File: config.mk
export PLATFORM = asap7
export DESIGN_NAME = keypad_scan
export DESIGN_NICKNAME = d
export VERILOG_FILES = /design/src/rtl/keypad_scan.sv
export SDC_FILE = /design/constraint.sdc
export NUM_CORES = 1
export LEC_CHECK = 0
export ABC_AREA = 0
export BUFFER_PORTS_ARGS = -buffer_cell BUFx2_ASAP7_75t_R
export CAP_MARGIN = 20
export CORE_UTILIZATION = 55
export CORNER = BC
export CTS_CLUSTER_SIZE = 40
export DETAILED_ROUTE_END_ITERATION = 8
export HOLD_SLACK_MARGIN = 15.0
export PLACE_DENSITY = 0.76
export SLEW_MARGIN = 10
export SYNTH_ARGS = -nofsm -noshare
export SYNTH_HDL_FRONTEND = slang
export SYNTH_SLANG_ARGS = --single-unit
File: constraint.sdc
# times in ps, capacitances in fF
create_clock -name clk -period 760 [get_ports clk]
set_input_delay 190 -clock clk [delete_from_list [all_inputs] [get_ports clk]]
set_output_delay 190 -clock clk [all_outputs]
set_load 1 [all_outputs]
File: src/rtl/keypad_scan.sv
// 4x4 active-low keypad scanner with frame debounce, ASCII events and a 4-char word.
// Optional KEYPAD_AUTOREPEAT_EN: repeat events while a key stays held.
module keypad_scan #(
  parameter int SCAN_DIV       = 100000,
  parameter int DEBOUNCE_SCANS = 10
) (
  input  logic        clk,
  input  logic        reset_n,
  input  logic [3:0]  row,
  output logic [3:0]  col,
  output logic        key_valid,
  output logic [7:0]  key_code,
  output logic        key_down,
  output logic [31:0] word
);

  localparam int CW = (SCAN_DIV > 1) ? $clog2(SCAN_DIV) : 1;
  localparam logic [CW-1:0] SLOT_END = CW'(SCAN_DIV - 1);
  localparam logic [7:0] DB_N = 8'(DEBOUNCE_SCANS);

  typedef enum logic [1:0] {
    S_IDLE,
    S_PRESS_DB,
    S_HELD,
    S_RELEASE_DB
  } state_t;

  state_t        state, state_n;
  logic [3:0]    row_s1, row_s2;
  logic [CW-1:0] slot_cnt;
  logic [1:0]    col_idx;
  logic [15:0]   hits, cur;
  logic [3:0]    cand, cand_n;
  logic [7:0]    cnt, cnt_n, cnt_inc;
  logic [1:0]    n_hit;
  logic [3:0]    hit_idx;
  logic          sample, frame_end, single;
  logic          accept, rel_done, emit;
  logic [7:0]    cand_ascii;

  function automatic logic [7:0] key_ascii(input logic [3:0] k);
    logic [7:0] a;
    case (k)
      4'd0:    a = 8'h31;
      4'd1:    a = 8'h32;
      4'd2:    a = 8'h33;
      4'd3:    a = 8'h61;
      4'd4:    a = 8'h34;
      4'd5:    a = 8'h35;
      4'd6:    a = 8'h36;
      4'd7:    a = 8'h62;
      4'd8:    a = 8'h37;
      4'd9:    a = 8'h38;
      4'd10:   a = 8'h39;
      4'd11:   a = 8'h63;
      4'd12:   a = 8'h65;
      4'd13:   a = 8'h30;
      4'd14:   a = 8'h66;
      default: a = 8'h64;
    endcase
    return a;
  endfunction

  assign sample     = (slot_cnt == SLOT_END);
  assign frame_end  = sample && (col_idx == 2'd3);
  assign col        = ~(4'b0001 << col_idx);
  assign single     = (n_hit == 2'd1);
  assign cnt_inc    = (cnt == 8'hFF) ? cnt : cnt + 8'd1;
  assign cand_ascii = key_ascii(cand);

  always_ff @(posedge clk or negedge reset_n) begin
    if (!reset_n) begin
      row_s1   <= 4'hF;
      row_s2   <= 4'hF;
      slot_cnt <= '0;
      col_idx  <= 2'd0;
      hits     <= '0;
    end else begin
      row_s1 <= row;
      row_s2 <= row_s1;
      if (sample) begin
        slot_cnt <= '0;
        col_idx  <= col_idx + 2'd1;
        hits     <= frame_end ? 16'h0 : cur;
      end else begin
        slot_cnt <= slot_cnt + 1'b1;
      end
    end
  end

  // Contact map of the frame so far, including the column being sampled now
  always_comb begin
    cur = hits;
    for (int r = 0; r < 4; r++) begin
      if (!row_s2[r]) cur[{2'(r), col_idx}] = 1'b1;
    end
  end

  always_comb begin
    n_hit   = 2'd0;
    hit_idx = 4'd0;
    for (int i = 0; i < 16; i++) begin
      if (cur[i]) begin
        if (n_hit != 2'd2) n_hit = n_hit + 2'd1;
        hit_idx = 4'(i);
      end
    end
  end

`ifdef KEYPAD_AUTOREPEAT_EN
  logic [7:0] rep, rep_n, rep_inc;
  logic       repeat_ev;

  assign rep_inc = rep + 8'd1;

  always_ff @(posedge clk or negedge reset_n) begin
    if (!reset_n) rep <= '0;
    else          rep <= rep_n;
  end
`endif

  always_comb begin
    state_n  = state;
    cand_n   = cand;
    cnt_n    = cnt;
    accept   = 1'b0;
    rel_done = 1'b0;
`ifdef KEYPAD_AUTOREPEAT_EN
    rep_n     = rep;
    repeat_ev = 1'b0;
`endif
    if (frame_end) begin
      unique case (state)
        S_IDLE: begin
          if (single) begin
            state_n = S_PRESS_DB;
            cand_n  = hit_idx;
            cnt_n   = 8'd1;
          end
        end
        S_PRESS_DB: begin
          if (single && hit_idx == cand) begin
            cnt_n = cnt_inc;
            if (cnt_inc >= DB_N) begin
              state_n = S_HELD;
              accept  = 1'b1;
            end
          end else if (single) begin
            cand_n = hit_idx;
            cnt_n  = 8'd1;
          end else begin
            state_n = S_IDLE;
          end
        end
        S_HELD: begin
          if (!cur[cand]) begin
            state_n = S_RELEASE_DB;
            cnt_n   = 8'd1;
`ifdef KEYPAD_AUTOREPEAT_EN
            rep_n = 8'd0;
          end else if (rep_inc == 8'd64) begin
            // Rewind by 16 so later repeats land every 16 frames
            repeat_ev = 1'b1;
            rep_n     = 8'd48;
          end else begin
            rep_n = rep_inc;
`endif
          end
        end
        S_RELEASE_DB: begin
          if (cur[cand]) begin
            state_n = S_HELD;
          end else begin
            cnt_n = cnt_inc;
            if (cnt_inc >= DB_N) begin
              state_n  = S_IDLE;
              rel_done = 1'b1;
            end
          end
        end
        default: state_n = S_IDLE;
      endcase
    end
  end

`ifdef KEYPAD_AUTOREPEAT_EN
  assign emit = accept | repeat_ev;
`else
  assign emit = accept;
`endif

  always_ff @(posedge clk or negedge reset_n) begin
    if (!reset_n) begin
      state     <= S_IDLE;
      cand      <= 4'd0;
      cnt       <= 8'd0;
      key_valid <= 1'b0;
      key_code  <= 8'h20;
      key_down  <= 1'b0;
      word      <= 32'h20202020;
    end else begin
      state     <= state_n;
      cand      <= cand_n;
      cnt       <= cnt_n;
      key_valid <= emit;
      if (emit) begin
        key_code <= cand_ascii;
        word     <= {word[23:0], cand_ascii};
      end
      if (accept)        key_down <= 1'b1;
      else if (rel_done) key_down <= 1'b0;
    end
  end

endmodule
Yosys cells after proc, flatten, opt, wreduce, memory -nomap -nowiden

Memory sizes are Yosys's and may differ from the RTL's.
Index checks and enable logic that the tools add are counted.

Add/sub/neg operators: 18
Magnitude comparators: 10
Equality and inequality tests: 30
Shift-type cells: 1
Mux-type cells: 88
Bitwise logic cells: 5
Reduce and logical (&&, ||, !) cells: 12

Operators with widths:

| kind                    | number |
|---|---|
| $mux W16                | 5 |
| $mux W2                 | 37 |
| $mux W4                 | 16 |
| $mux W8                 | 5 |
| $ne A2 B2 Y1 const B    | 19 |
| $add A2 B1 Y2 const B   | 16 |
| $pmux W8 S4             | 1 |
| $add A17 B1 Y17 const B | 1 |
| $eq A17 B17 Y1 const B  | 1 |
| $mux W17                | 1 |
| $mux W1                 | 16 |
| $or A16 B12 Y16         | 1 |
| $or A16 B16 Y16         | 1 |
| $or A16 B4 Y16          | 1 |
| $or A16 B8 Y16          | 1 |
| $lt A4 B5 Y1 const B    | 3 |
| $ne A3 B3 Y1 const B    | 3 |
| $add A8 B1 Y8 const B   | 1 |
| $demux W1 S2            | 4 |
| $eq A8 B8 Y1 const B    | 1 |
| $ge A4 B1 Y1 const B    | 2 |
| $ge A8 B4 Y1 const B    | 1 |
| $pmux W2 S4             | 1 |
| $pmux W4 S2             | 1 |
| other kinds (15)        | 25 |

Register bits after elaboration: 99
Memory bits (read-only): 96
Input port bits: 6
Output and inout port bits: 46
Memories: 1

Memories:

| name             | depth | bits a word | read ports | clocked after Yosys merged registers in | wr ports | line | text |
|---|---|---|---|---|---|---|---|
| (name not given) | 16    | 6           | 1          | 0                                       | 0        | 43   | `case (k)` |

Depth between registers and ports, before layout

Gate-level depths: netlist (run 1).

Word-level depth: 64
Gate-level depth with buffers: 15

Worst setup path after synthesis (run 1)

No wires, ideal clock.

Kind: register to register
Start point: register col_idx[1]
End point: register cnt[3]
Library setup time: 15.4 ps
Arrival: 356.8 ps
Required time: 744.6 ps
Setup slack: 387.8 ps
Cell stages (with the launch flop): 15
Buffers on the path: 2
Cells stage by stage: DFFASRHQNx1 BUFx3 INVx2 OA31x2 OA211x2 AO221x1 OR4x1 AND3x2 OA211x2 NAND3x1 AND5x2 AOI21x1 BUFx4f OR5x1 OAI21x1

Word-level cells in the longest chain between the ends: 62
Elaborated cells on any way between the ends: 117

Ends and longest elaborated chain:

| what                                                               | line | text |
|---|---|---|
| start, declared                                                    | 31   | `logic [1:0] col_idx;` |
| start signal, assigned                                             | 83   | `col_idx <= col_idx + 2'd1;` |
| $lt A2 B5 Y1 (not written as such) or $ge A2 B1 Y1 (tied branches) | 95   | `if (!row_s2[r]) cur[{2'(r), col_idx}] = 1'b1;` |
| $logic_and A1 B1 Y1 (not written as such)                          | 95   |  |
| $mux W1 (not written as such)                                      | 95   |  |
| $demux W1 S2                                                       | 95   |  |
| $or A16 B4 Y16 (no source line)                                    | --   |  |
| $mux W16                                                           | 95   |  |
| $or A16 B8 Y16 (no source line)                                    | --   |  |
| $mux W16                                                           | 95   |  |
| [... 46 more ...]                                                  | --   |  |
| $mux W2                                                            | 103  | `if (cur[i]) begin` |
| $add A2 B1 Y2 or $ne A2 B2 Y1 (tied branches)                      | 104  | `if (n_hit != 2'd2) n_hit = n_hit + 2'd1;` |
| $mux W2                                                            | 104  |  |
| $mux W2                                                            | 103  |  |
| $eq A2 B1 Y1                                                       | 67   | `assign single = (n_hit == 2'd1);` |
| $mux W8 or $logic_and A1 B1 Y1 (tied branches)                     | --   |  |
| $mux W8                                                            | 142  | `if (single && hit_idx == cand) begin` |
| $pmux W8 S4                                                        | 133  | `unique case (state)` |
| end signal, assigned                                               | 204  | `cnt <= cnt_n;` |
| end, declared                                                      | 34   | `logic [7:0] cnt, cnt_n, cnt_inc;` |

Parallel ways exist; a longest one is shown, timed or not. The select of a mux whose other input is x is not followed.
A chain may end at the register's enable or synchronous reset.

Worst setup path after layout (run 1)

Start point: register col_idx[1]
End point: register key_code[0]

Word-level cells in the longest chain between the ends: 63
Elaborated cells on any way between the ends: 112

Ends and longest elaborated chain:

| what                                                               | line | text |
|---|---|---|
| $lt A2 B5 Y1 (not written as such) or $ge A2 B1 Y1 (tied branches) | 95   |  |
| $logic_and A1 B1 Y1 (not written as such)                          | 95   |  |
| $mux W1 (not written as such)                                      | 95   |  |
| $demux W1 S2                                                       | 95   |  |
| $or A16 B4 Y16 (no source line)                                    | --   |  |
| $mux W16                                                           | 95   |  |
| $or A16 B8 Y16 (no source line)                                    | --   |  |
| $mux W16                                                           | 95   |  |
| [... 47 more ...]                                                  | --   |  |
| $add A2 B1 Y2 or $ne A2 B2 Y1 (tied branches)                      | 104  |  |
| $mux W2                                                            | 104  |  |
| $mux W2                                                            | 103  |  |
| $eq A2 B1 Y1                                                       | 67   |  |
| $logic_and A1 B1 Y1                                                | 142  |  |
| $mux W1                                                            | 142  |  |
| $mux W1                                                            | 133  |  |
| $mux W1 (*)                                                        | 132  | `if (frame_end) begin` |
| end signal, assigned                                               | 207  | `key_code <= cand_ascii;` |
| end, declared                                                      | 12   | `output logic [7:0] key_code,` |

Every way passes the cells marked *; elsewhere a longest branch is shown, timed or not.

==> results of run 1 <==
[cells by family after synthesis]
kind of cell | synth area share
xor+xnor | 0.0392
simple gates | 0.205
fa+ha+maj | 0.00178
compound gates | 0.247
buf+inv | 0.0783
flops | 0.427
other cells | 0.00119
[area by class of cell]
cell class / instances / share of cell area
tap: 84 / 0.0299
tie: 93 / 0.0496
sequential: 83 / 0.384
clock buffer: 10 / 0.0141
timing repair buffer: 43 / 0.0386
inverter: 63 / 0.0343
multi-input combinational: 335 / 0.444
clock inverter: 5 / 0.00534
[sequential cells by signal, indices dropped and copies added (netlist names)]
register   cells
word          19
slot_cnt      17
cand           4
key_down       1
row_s1         4
key_code       5
col_idx        2
hits          16
state          2
key_valid      1
cnt            8
row_s2         4
[through the flow]
stage	cell area, sq um	worst slack (ps)	cells	hold WS [ps]	total power, mW
2_1_floorplan	77.7	388	612	30.8	0.117
3_3_place_gp	80.4	309	701	31.2	0.121
3_5_place_dp	80.4	306	701	31.9	0.121
4_1_cts	81.9	301	716	29.9	0.220
5_1_grt	81.9	286	716	31.4	0.225
6_report	81.9	290	716	29.3	0.219
[worst paths after layout]
kind                                              from                       to  depth (start not counted)
worst max-delay path            col_idx[1]$_DFFE_PN0P_  key_code[0]$_DFFE_PN0P_                         14
worst min-delay path               row_s1[2]$_DFF_PN1_      row_s2[2]$_DFF_PN1_                          1
worst max register to register  col_idx[1]$_DFFE_PN0P_  key_code[0]$_DFFE_PN0P_                         14
worst min register to register     row_s1[2]$_DFF_PN1_      row_s2[2]$_DFF_PN1_                          1
max in group asynchronous                      reset_n      row_s1[3]$_DFF_PN1_                          2
min in group asynchronous                      reset_n      hits[1]$_DFFE_PN0P_                          1
[metal layers]
layer,up-vias,GRT usage,wire [um]
M1,1902,-,-
M2,2822,0.205,494
M3,263,0.177,646
M4,39,0.0211,110
M5,0,0.0317,42
M6,0,0,0
M7,-,0,0
[report_power, final]
part,switching [mW],leakage [nW],internal (mW),total [mW]
logic,0.0152,32.6,0.00744,0.0227
clock network,0.0592,1.24,0.0415,0.101
registers,0.000661,8.50,0.0947,0.0953
[worst max-delay path, cell delays in order, from the launching register on]
cell and delay (ps):
DFFASRHQNx1 85, NOR2x1 39, INVx2 25, OA211x2 27, OA211x2 22, OR2x2 16, AND4x1 32, NAND3x1 8
OA211x2 31, AO32x1 28, AND5x2 26, NAND3x1 18, BUFx3 42, AO21x1 21, OA21x2 16
[cells in the final DEF, fill, tap and decap left out, types with 2 or more instances in the layout]
cell type	count
TIEHIx1	88
DFFASRHQNx1	83
INVx1	59
NAND2x1	47
BUFx2	41
OA21x2	39
AO21x1	28
OA211x2	25
OAI21x1	23
AND2x2	22
OR3x1	21
AND3x1	19
AOI21x1	14
NOR2x1	12
XNOR2x2	11
OR2x2	10
AOI211x1	10
BUFx4	9
AND4x1	8
XOR2x2	7
AND5x1	5
TIELOx1	5
OR5x1	4
INVx2	4
OA31x2	4
OR4x1	4
NAND3x1	4
AO221x1	3
AO32x1	3
AO31x2	2
AOI221x1	2
AND3x2	2
INVx5	2
INVx3	2
BUFx3	2
==> results.md, run 1 <==
* Status: finished clean
* Post-route ant nets at 0
* Final WL at 1290 um
* PwrDens at 2670 nW/um^2
* Top post-synthesis cells by area: DFFASRHQNx1 (43%), NAND2x1 (5.6%), OA21x2 (5.4%)
* Slew at the pin closest to its max-slew limit at 148 ps
* Routability cong. at 0.569
* Yosys warns at 1
* Reg clk slew, reported paths at 19 ps
* Core ar. at 130 sq um
* Critical Path RT at 795 ps
* Sink Count at 83
* Synthesized area at 73.7 sq um
* Wirelength per Cell at 1.81 um
* CTS tree: done
* H-tree depth at 3
* Distinct cells, synth at 40
* Post-synth top area share at 0.427
* Initial drt markers at 100
* Drt first pass iters at 4
* Overflow after GRT at 0
* Num ports at 52
* Global-route wire length before repair at 2110 um
* Worst skew pair latency at 49 ps
* Post-CTS setup buffer count at 0
* Layout fillers at 673
* Via density at 7.02
* PortBufs at 41
* Max frequency at 2130 MHz
* Resized cells post-CTS at 0
* Post-synthesis sequential area ratio at 0.427
* Asr flop ratio synth at 1.00
* Period Utilization, post-route at 0.618
* Gate Count Post-Synth at 521
* CTS Buf Count at 9
* Final hold viol count at 0
* Die span in y at 13.6 um
* Vias in the first global route at 4526
* Die Wd at 13.6 um
* Clk root buf: BUFx4
* Count leader, synth: DFFASRHQNx1
* Worst slew margin at 0.538
* Initial Util at 0.565
* Critical Path End Type: flop
* Setup_tns at 0 ps
* Area grow syn2layout at 11.2%
* Largest area contributor in the netlist: DFFASRHQNx1
* Seq. cell area at 31.5 sq um
* Worst setup SP type: flop
* CTS max path bufs at 2
* Overall fraction of global-route tracks in use at 0.0883
* Leak at 42.3 nW
* Clock Skew at 3.56 ps
* Nets at 634
* Most common flop cell mapped by yosys: DFFASRHQNx1
* Vias at 5026
* Slew Limit Fails at 0
* Post-Synthesis Mean Instance Area at 0.141 sq um
* FF-to-FF setup slack at 290 ps
* N_diodes at 0
* Largest net degree at the start of global routing at 53
* Hold buffer count at CTS at 0
* Worst endpoint data arrival time at 505 ps
* Final setup viols at 0
* Yosys reg bits at 83
* Unrepaired setup endpoints after global routing: false
* Multi-input logic area at 36.4 sq um
* Tmin final at 470 ps
* Share of layout cells above drive strength 1 at 0.301
* Worst IR Drop VDD at 1180 uV
* CP max FO at 41
* Remaining DRCs at 0
* Die area at 184 sq um
* Max_cap viols at 0
* Std-Cell Rows at 42
* Post-synth top cells: DFFASRHQNx1 (83), INVx1 (59), NAND2x1 (47)
* Placed wire-length estimate at 964 um
* Hold Crit Class: reg2reg
* Setup CP Type: reg2reg
* Utilization after layout at 0.628
No activity file was read; power rests on OpenSTA's default activity.
==> inputs of run 2 (changes only) <==
==> constraint.sdc (replaced) <==
# times in ps, capacitances in fF
create_clock -name clk -period 490 [get_ports clk]
set_input_delay 122.5 -clock clk [delete_from_list [all_inputs] [get_ports clk]]
set_output_delay 122.5 -clock clk [all_outputs]
set_load 1 [all_outputs]
==> results.md, run 2 (same netlist as run 1, synthesis figures left out) <==
* Status: finished clean
* Overall fraction of global-route tracks in use at 0.0910
* Final Power at 0.339 mW
* Worst R2R Start: col_idx[0]$_DFFE_PN0P_
* PortBufs at 41
* Worst IR Drop VDD at 2000 uV
* Largest regs: word x19, slot_cnt x17, hits x16
* CTS tree: done
* Setup CP Type: reg2reg
* Hold path cells at 1
* Leak at 43.1 nW
* Die area at 184 sq um
* Worst skew pair latency at 49 ps
* Share of layout cells above drive strength 1 at 0.306
* Area grow syn2layout at 11.7%
* Die Wd at 13.6 um
* Initial Util at 0.565
* Post-route ant nets at 0
* Core ar. at 130 sq um
* Vias in the first global route at 4617
* Final setup viols at 0
* Sink Count at 83
* Layout fillers at 686
* Num ports at 52
* Critical Path End Type: flop
* Max_cap viols at 0
* Std-Cell Rows at 42
* M4 Routed Length at 128 um
* Unrepaired setup endpoints after global routing: false
* Top reg by flops: word
* Resized cells post-CTS at 0
* Delay of the slowest critical-path stage at 74 ps
* Hold Crit Class: reg2reg
* CTS Buf Count at 9
* Nets at 638
* Crit Reg-Reg Endpoint: key_code[0]$_DFFE_PN0P_
* Worst slew margin at 0.387
* Most frequent cells in the layout: TIEHIx1 (88), DFFASRHQNx1 (83), INVx1 (59)
* CP max FO at 30
* Setup_tns at 0 ps
* Via density at 6.94
* Max frequency at 2360 MHz
* Period Utilization, post-route at 0.865
* Reg clk slew, reported paths at 19 ps
* Wirelength per Cell at 1.82 um
* Max FFs per register at 19
* Final hold viol count at 0
* Overflow after GRT at 0
* Hold buffer count at CTS at 0
* Slew at the pin closest to its max-slew limit at 196 ps
* H-tree depth at 3
* Final WL at 1310 um
* Cells on worst reg2reg path at 13
* Vias at 5005
* Post-CTS setup buffer count at 0
* Fin Hold WS at 31.7 ps
* Clk root buf: BUFx4
* Largest net degree at the start of global routing at 54
* Remaining DRCs at 0
* Routability cong. at 0.587
* Inst Count DP at 705
* M3 routed WL at 669 um
* Die span in y at 13.6 um
* PwrDens at 4120 nW/um^2
* CP Cell Sequence: INVx2 > OA31x2 > XNOR2x2 > AO221x1 > OR4x1 > AND3x2 > OR4x1 > AND5x1 > AND5x2 > NAND3x1 > BUFx6f > AO21x1 > OA21x2
* Crit path max-delay cell type: DFFASRHQNx1
* Worst endpoint data arrival time at 459 ps
* Worst setup SP type: flop
* WL M2 at 476 um
* Initial drt markers at 147
* Worst hold path endpoint: row_s2[3]$_DFF_PN1_
* Slew Limit Fails at 0
* Global-route wire length before repair at 2170 um
* N_diodes at 0
* Most common cell on crit path: OR4x1
* Drt first pass iters at 4
* Tmin final at 424 ps
* Clock Skew at 3.64 ps
* Crit path max-delay family: simple AND/OR/NAND/NOR gates
* Critical Path RT at 525 ps
* Non-Filler Instances at 721
* Worst path bufs/invs at 2
* CTS max path bufs at 2
* FF-to-FF setup slack at 66 ps
* HP Start: row_s1[3]$_DFF_PN1_
* Commonest non-fill, non-tap cell in the layout: TIEHIx1
* Placed wire-length estimate at 986 um
[run 2: area by class of cell]
| type | instances | area [sq um] | area share |
|---|---|---|---|
| well taps | 84 | 2.45 | 0.0297 |
| flip-flops and latches | 83 | 31.5 | 0.382 |
| tie cells | 93 | 4.07 | 0.0494 |
| multi-input cells | 335 | 36.4 | 0.442 |
| repair buffers | 47 | 3.57 | 0.0434 |
| inverters | 63 | 2.81 | 0.0342 |
| clock inverters | 5 | 0.452 | 0.00549 |
| clock buffers | 11 | 1.17 | 0.0142 |
[run 2: metrics by stage]
step,util,setup WS [ps],area [sq um]
floorplan,-,118,77.7
global placement,0.619,82.1,80.8
detailed placement,0.619,75.6,80.8
CTS,0.632,71.9,82.4
global route,0.632,58.6,82.4
finish,0.632,66.4,82.4
[run 2: per-layer routing]
metal	vias up	share of wire	GRT usage
M7	-	0	0
M6	0	0	0
M5	0	0.028	0.0319
M4	47	0.098	0.0250
M3	270	0.51	0.185
M2	2777	0.36	0.205
M1	1911	-	-
[run 2: worst max-delay path by stage]
| stage | start | end | slack [ps] | cells past startpoint |
|---|---|---|---|---|
| after floorplan | col_idx[1]$_DFFE_PN0P_ | cnt[3]$_DFFE_PN0P_ | 118 | 14 |
| after global placement | col_idx[0]$_DFFE_PN0P_ | key_code[0]$_DFFE_PN0P_ | 82 | 13 |
| after detailed placement | col_idx[0]$_DFFE_PN0P_ | key_code[0]$_DFFE_PN0P_ | 76 | 13 |
| after CTS | col_idx[0]$_DFFE_PN0P_ | key_code[0]$_DFFE_PN0P_ | 72 | 13 |
| after global routing | col_idx[0]$_DFFE_PN0P_ | key_code[0]$_DFFE_PN0P_ | 59 | 13 |
| final | col_idx[0]$_DFFE_PN0P_ | key_code[0]$_DFFE_PN0P_ | 66 | 13 |
[run 2: report_power, final]
part           switching [mW]  total [mW]  internal [mW]  leakage (nW)
clock network          0.0934       0.156         0.0626          1.22
logic                  0.0238      0.0354         0.0116          33.3
registers             0.00107       0.148          0.147          8.50
==> inputs of run 3 (changes only) <==
--- a/config.mk
+++ b/config.mk
@@ -8,12 +8,12 @@
 export ABC_AREA = 0
 export BUFFER_PORTS_ARGS = -buffer_cell BUFx2_ASAP7_75t_R
 export CAP_MARGIN = 20
-export CORE_UTILIZATION = 55
+export CORE_UTILIZATION = 30
 export CORNER = BC
 export CTS_CLUSTER_SIZE = 40
 export DETAILED_ROUTE_END_ITERATION = 8
 export HOLD_SLACK_MARGIN = 15.0
-export PLACE_DENSITY = 0.76
+export PLACE_DENSITY_LB_ADDON = 0.05
 export SLEW_MARGIN = 10
 export SYNTH_ARGS = -nofsm -noshare
 export SYNTH_HDL_FRONTEND = slang
==> constraint.sdc (replaced) <==
# times in ps, capacitances in fF
create_clock -name clk -period 545 [get_ports clk]
set_input_delay 136.25 -clock clk [delete_from_list [all_inputs] [get_ports clk]]
set_output_delay 136.25 -clock clk [all_outputs]
set_load 1 [all_outputs]
==> results.md, run 3 (same netlist as run 1, synthesis figures left out) <==
* Worst slew margin at 0.438
* Sequential share of power at 0.411
* Design Area, Final at 84.2 sq um
* Critical Path End Type: flop
* Global-route wire length before repair at 2470 um
* Period Utilization, post-route at 0.835
* Clock power share at 0.490
* N_diodes at 0
* Core ar. at 240 sq um
* Status: finished clean
* Worst setup SP type: flop
* Worst skew pair latency at 52 ps
* WL M2 at 667 um
* Setup_tns at 0 ps
* CTS max path bufs at 2
* Net switching power at 0.127 mW
* Slew Limit Fails at 0
* Seq. cell area at 31.5 sq um
* Top reg by flops: word
* CP max FO at 41
* Clock Skew at 5.00 ps
* Inst Count DP at 733
* Most frequent cells in the layout: TIEHIx1 (88), DFFASRHQNx1 (83), INVx1 (59)
* Nets at 636
* Worst IR Drop VDD at 1140 uV
* Routability cong. at 0.540
* CTS Buf Count at 9
* Reg clk slew, reported paths at 22 ps
* Largest regs: word x19, slot_cnt x17, hits x16
* Post-route ant nets at 0
* Die span in y at 17.7 um
* Wirelength per Cell at 2.04 um
* Sink Count at 83
* Worst endpoint data arrival time at 493 ps
* Num ports at 52
* PwrDens at 3830 nW/um^2
* Tmin final at 455 ps
* Commonest non-fill, non-tap cell in the layout: TIEHIx1
* H-tree depth at 3
* Via density at 6.65
* Final hold viol count at 0
* Drt first pass iters at 3
* Layout fillers at 1203
* DR top layer: M5
* Std-Cell Rows at 57
* Area grow syn2layout at 14.2%
* Hold Crit Class: reg2reg
* Max_cap viols at 0
* Initial Util at 0.307
* Final WL at 1530 um
* Final Power at 0.323 mW
* Vias at 4979
* Slew at the pin closest to its max-slew limit at 180 ps
* Clk root buf: BUFx4
* M3 routed WL at 732 um
* Overflow after GRT at 0
* Most common cell on crit path: OA211x2
* PortBufs at 41
* Leak at 42.8 nW
* Critical Path RT at 582 ps
* Die area at 312 sq um
* Initial drt markers at 131
* Largest net degree at the start of global routing at 46
* Max frequency at 2200 MHz
* Resized cells post-CTS at 0
* Final setup viols at 0
* Switching Share at 0.393
* Multi-input logic area at 36.4 sq um
* Internal at 0.196 mW
* Hold buffer count at CTS at 0
* Placed cell areas at 81.4 sq um
* Die Wd at 17.7 um
* Placed wire-length estimate at 1130 um
* CP Cell Sequence: NOR2x1 > INVx2 > OA211x2 > OA211x2 > OR2x2 > AND4x1 > NAND3x1 > OA211x2 > AO32x1 > AND5x2 > NAND3x1 > BUFx3 > AO21x1 > OA21x2
* M4 Routed Length at 91 um
* Unrepaired setup endpoints after global routing: false
* Setup CP Type: reg2reg
* Combinational share of power at 0.099
* Post-CTS setup buffer count at 0
* Vias in the first global route at 4715
* Final worst slack at 89.7 ps
* Non-Filler Instances at 749
* Share of layout cells above drive strength 1 at 0.304
* Overall fraction of global-route tracks in use at 0.0606
* Remaining DRCs at 0
* Crit path max-delay cell type: DFFASRHQNx1
* Delay of the slowest critical-path stage at 84 ps
* Pre-CTS WS at 95.1 ps
* CTS tree: done
* Max FFs per register at 19
==> run 3: path summary, 6_finish.rpt <==
kind | startpoint | to | slack, ps | cells after the start
max | col_idx[1]$_DFFE_PN0P_ | key_code[0]$_DFFE_PN0P_ | 90 | 14
min | row_s1[2]$_DFF_PN1_ | row_s2[2]$_DFF_PN1_ | 29 | 1
max reg2reg | col_idx[1]$_DFFE_PN0P_ | key_code[0]$_DFFE_PN0P_ | 90 | 14
min reg2reg | row_s1[2]$_DFF_PN1_ | row_s2[2]$_DFF_PN1_ | 29 | 1
max in group asynchronous | reset_n | hits[15]$_DFFE_PN0P_ | 317 | 2
min in group asynchronous | reset_n | word[17]$_DFFE_PN0P_ | 104 | 1
==> run 3: layer usage <==
| metal | track usage | vias to the layer above |
|---|---|---|
| M1 | - | 1907 |
| M2 | 0.147 | 2837 |
| M3 | 0.118 | 198 |
| M4 | 0.0167 | 37 |
| M5 | 0.0151 | 0 |
| M6 | 0 | 0 |
| M7 | 0 | - |
==> run 3: power by group through the flow <==
stage          Sequential [mW]  Combinational [mW]  Clock [mW]
2_1_floorplan            0.137              0.0263           0
6_report                 0.133              0.0319       0.158
4_1_cts                  0.133              0.0321       0.163
3_5_place_dp             0.137              0.0321           0
5_1_grt                  0.133              0.0343       0.169
3_3_place_gp             0.137              0.0321           0
==> run 3: metrics by stage <==
step | util | hold WS [ps]
after floorplan | - | 30.8
after global placement | 0.339 | 31.4
after detailed placement | 0.339 | 31.5
after CTS | 0.351 | 29.1
after global routing | 0.351 | 30.1
final | 0.351 | 28.9
==> run 3: layout make-up <==
cell class / instances / share of cell area
inverters: 63 / 0.0334
repair buffers: 45 / 0.0397
tie cells: 93 / 0.0483
clock buffers: 9 / 0.0109
well taps: 114 / 0.0395
clock inverters: 7 / 0.0223
flip-flops and latches: 83 / 0.374
multi-input cells: 335 / 0.432
==> run 3: worst max-delay path, delay by kind of cell, from the launching register on <==
family | cells | cell delay, ps
AO/OA/AOI/OAI | 6 | 141
flip-flops | 1 | 84
buffers and inverters | 2 | 67
AND/OR/NAND/NOR | 6 | 136
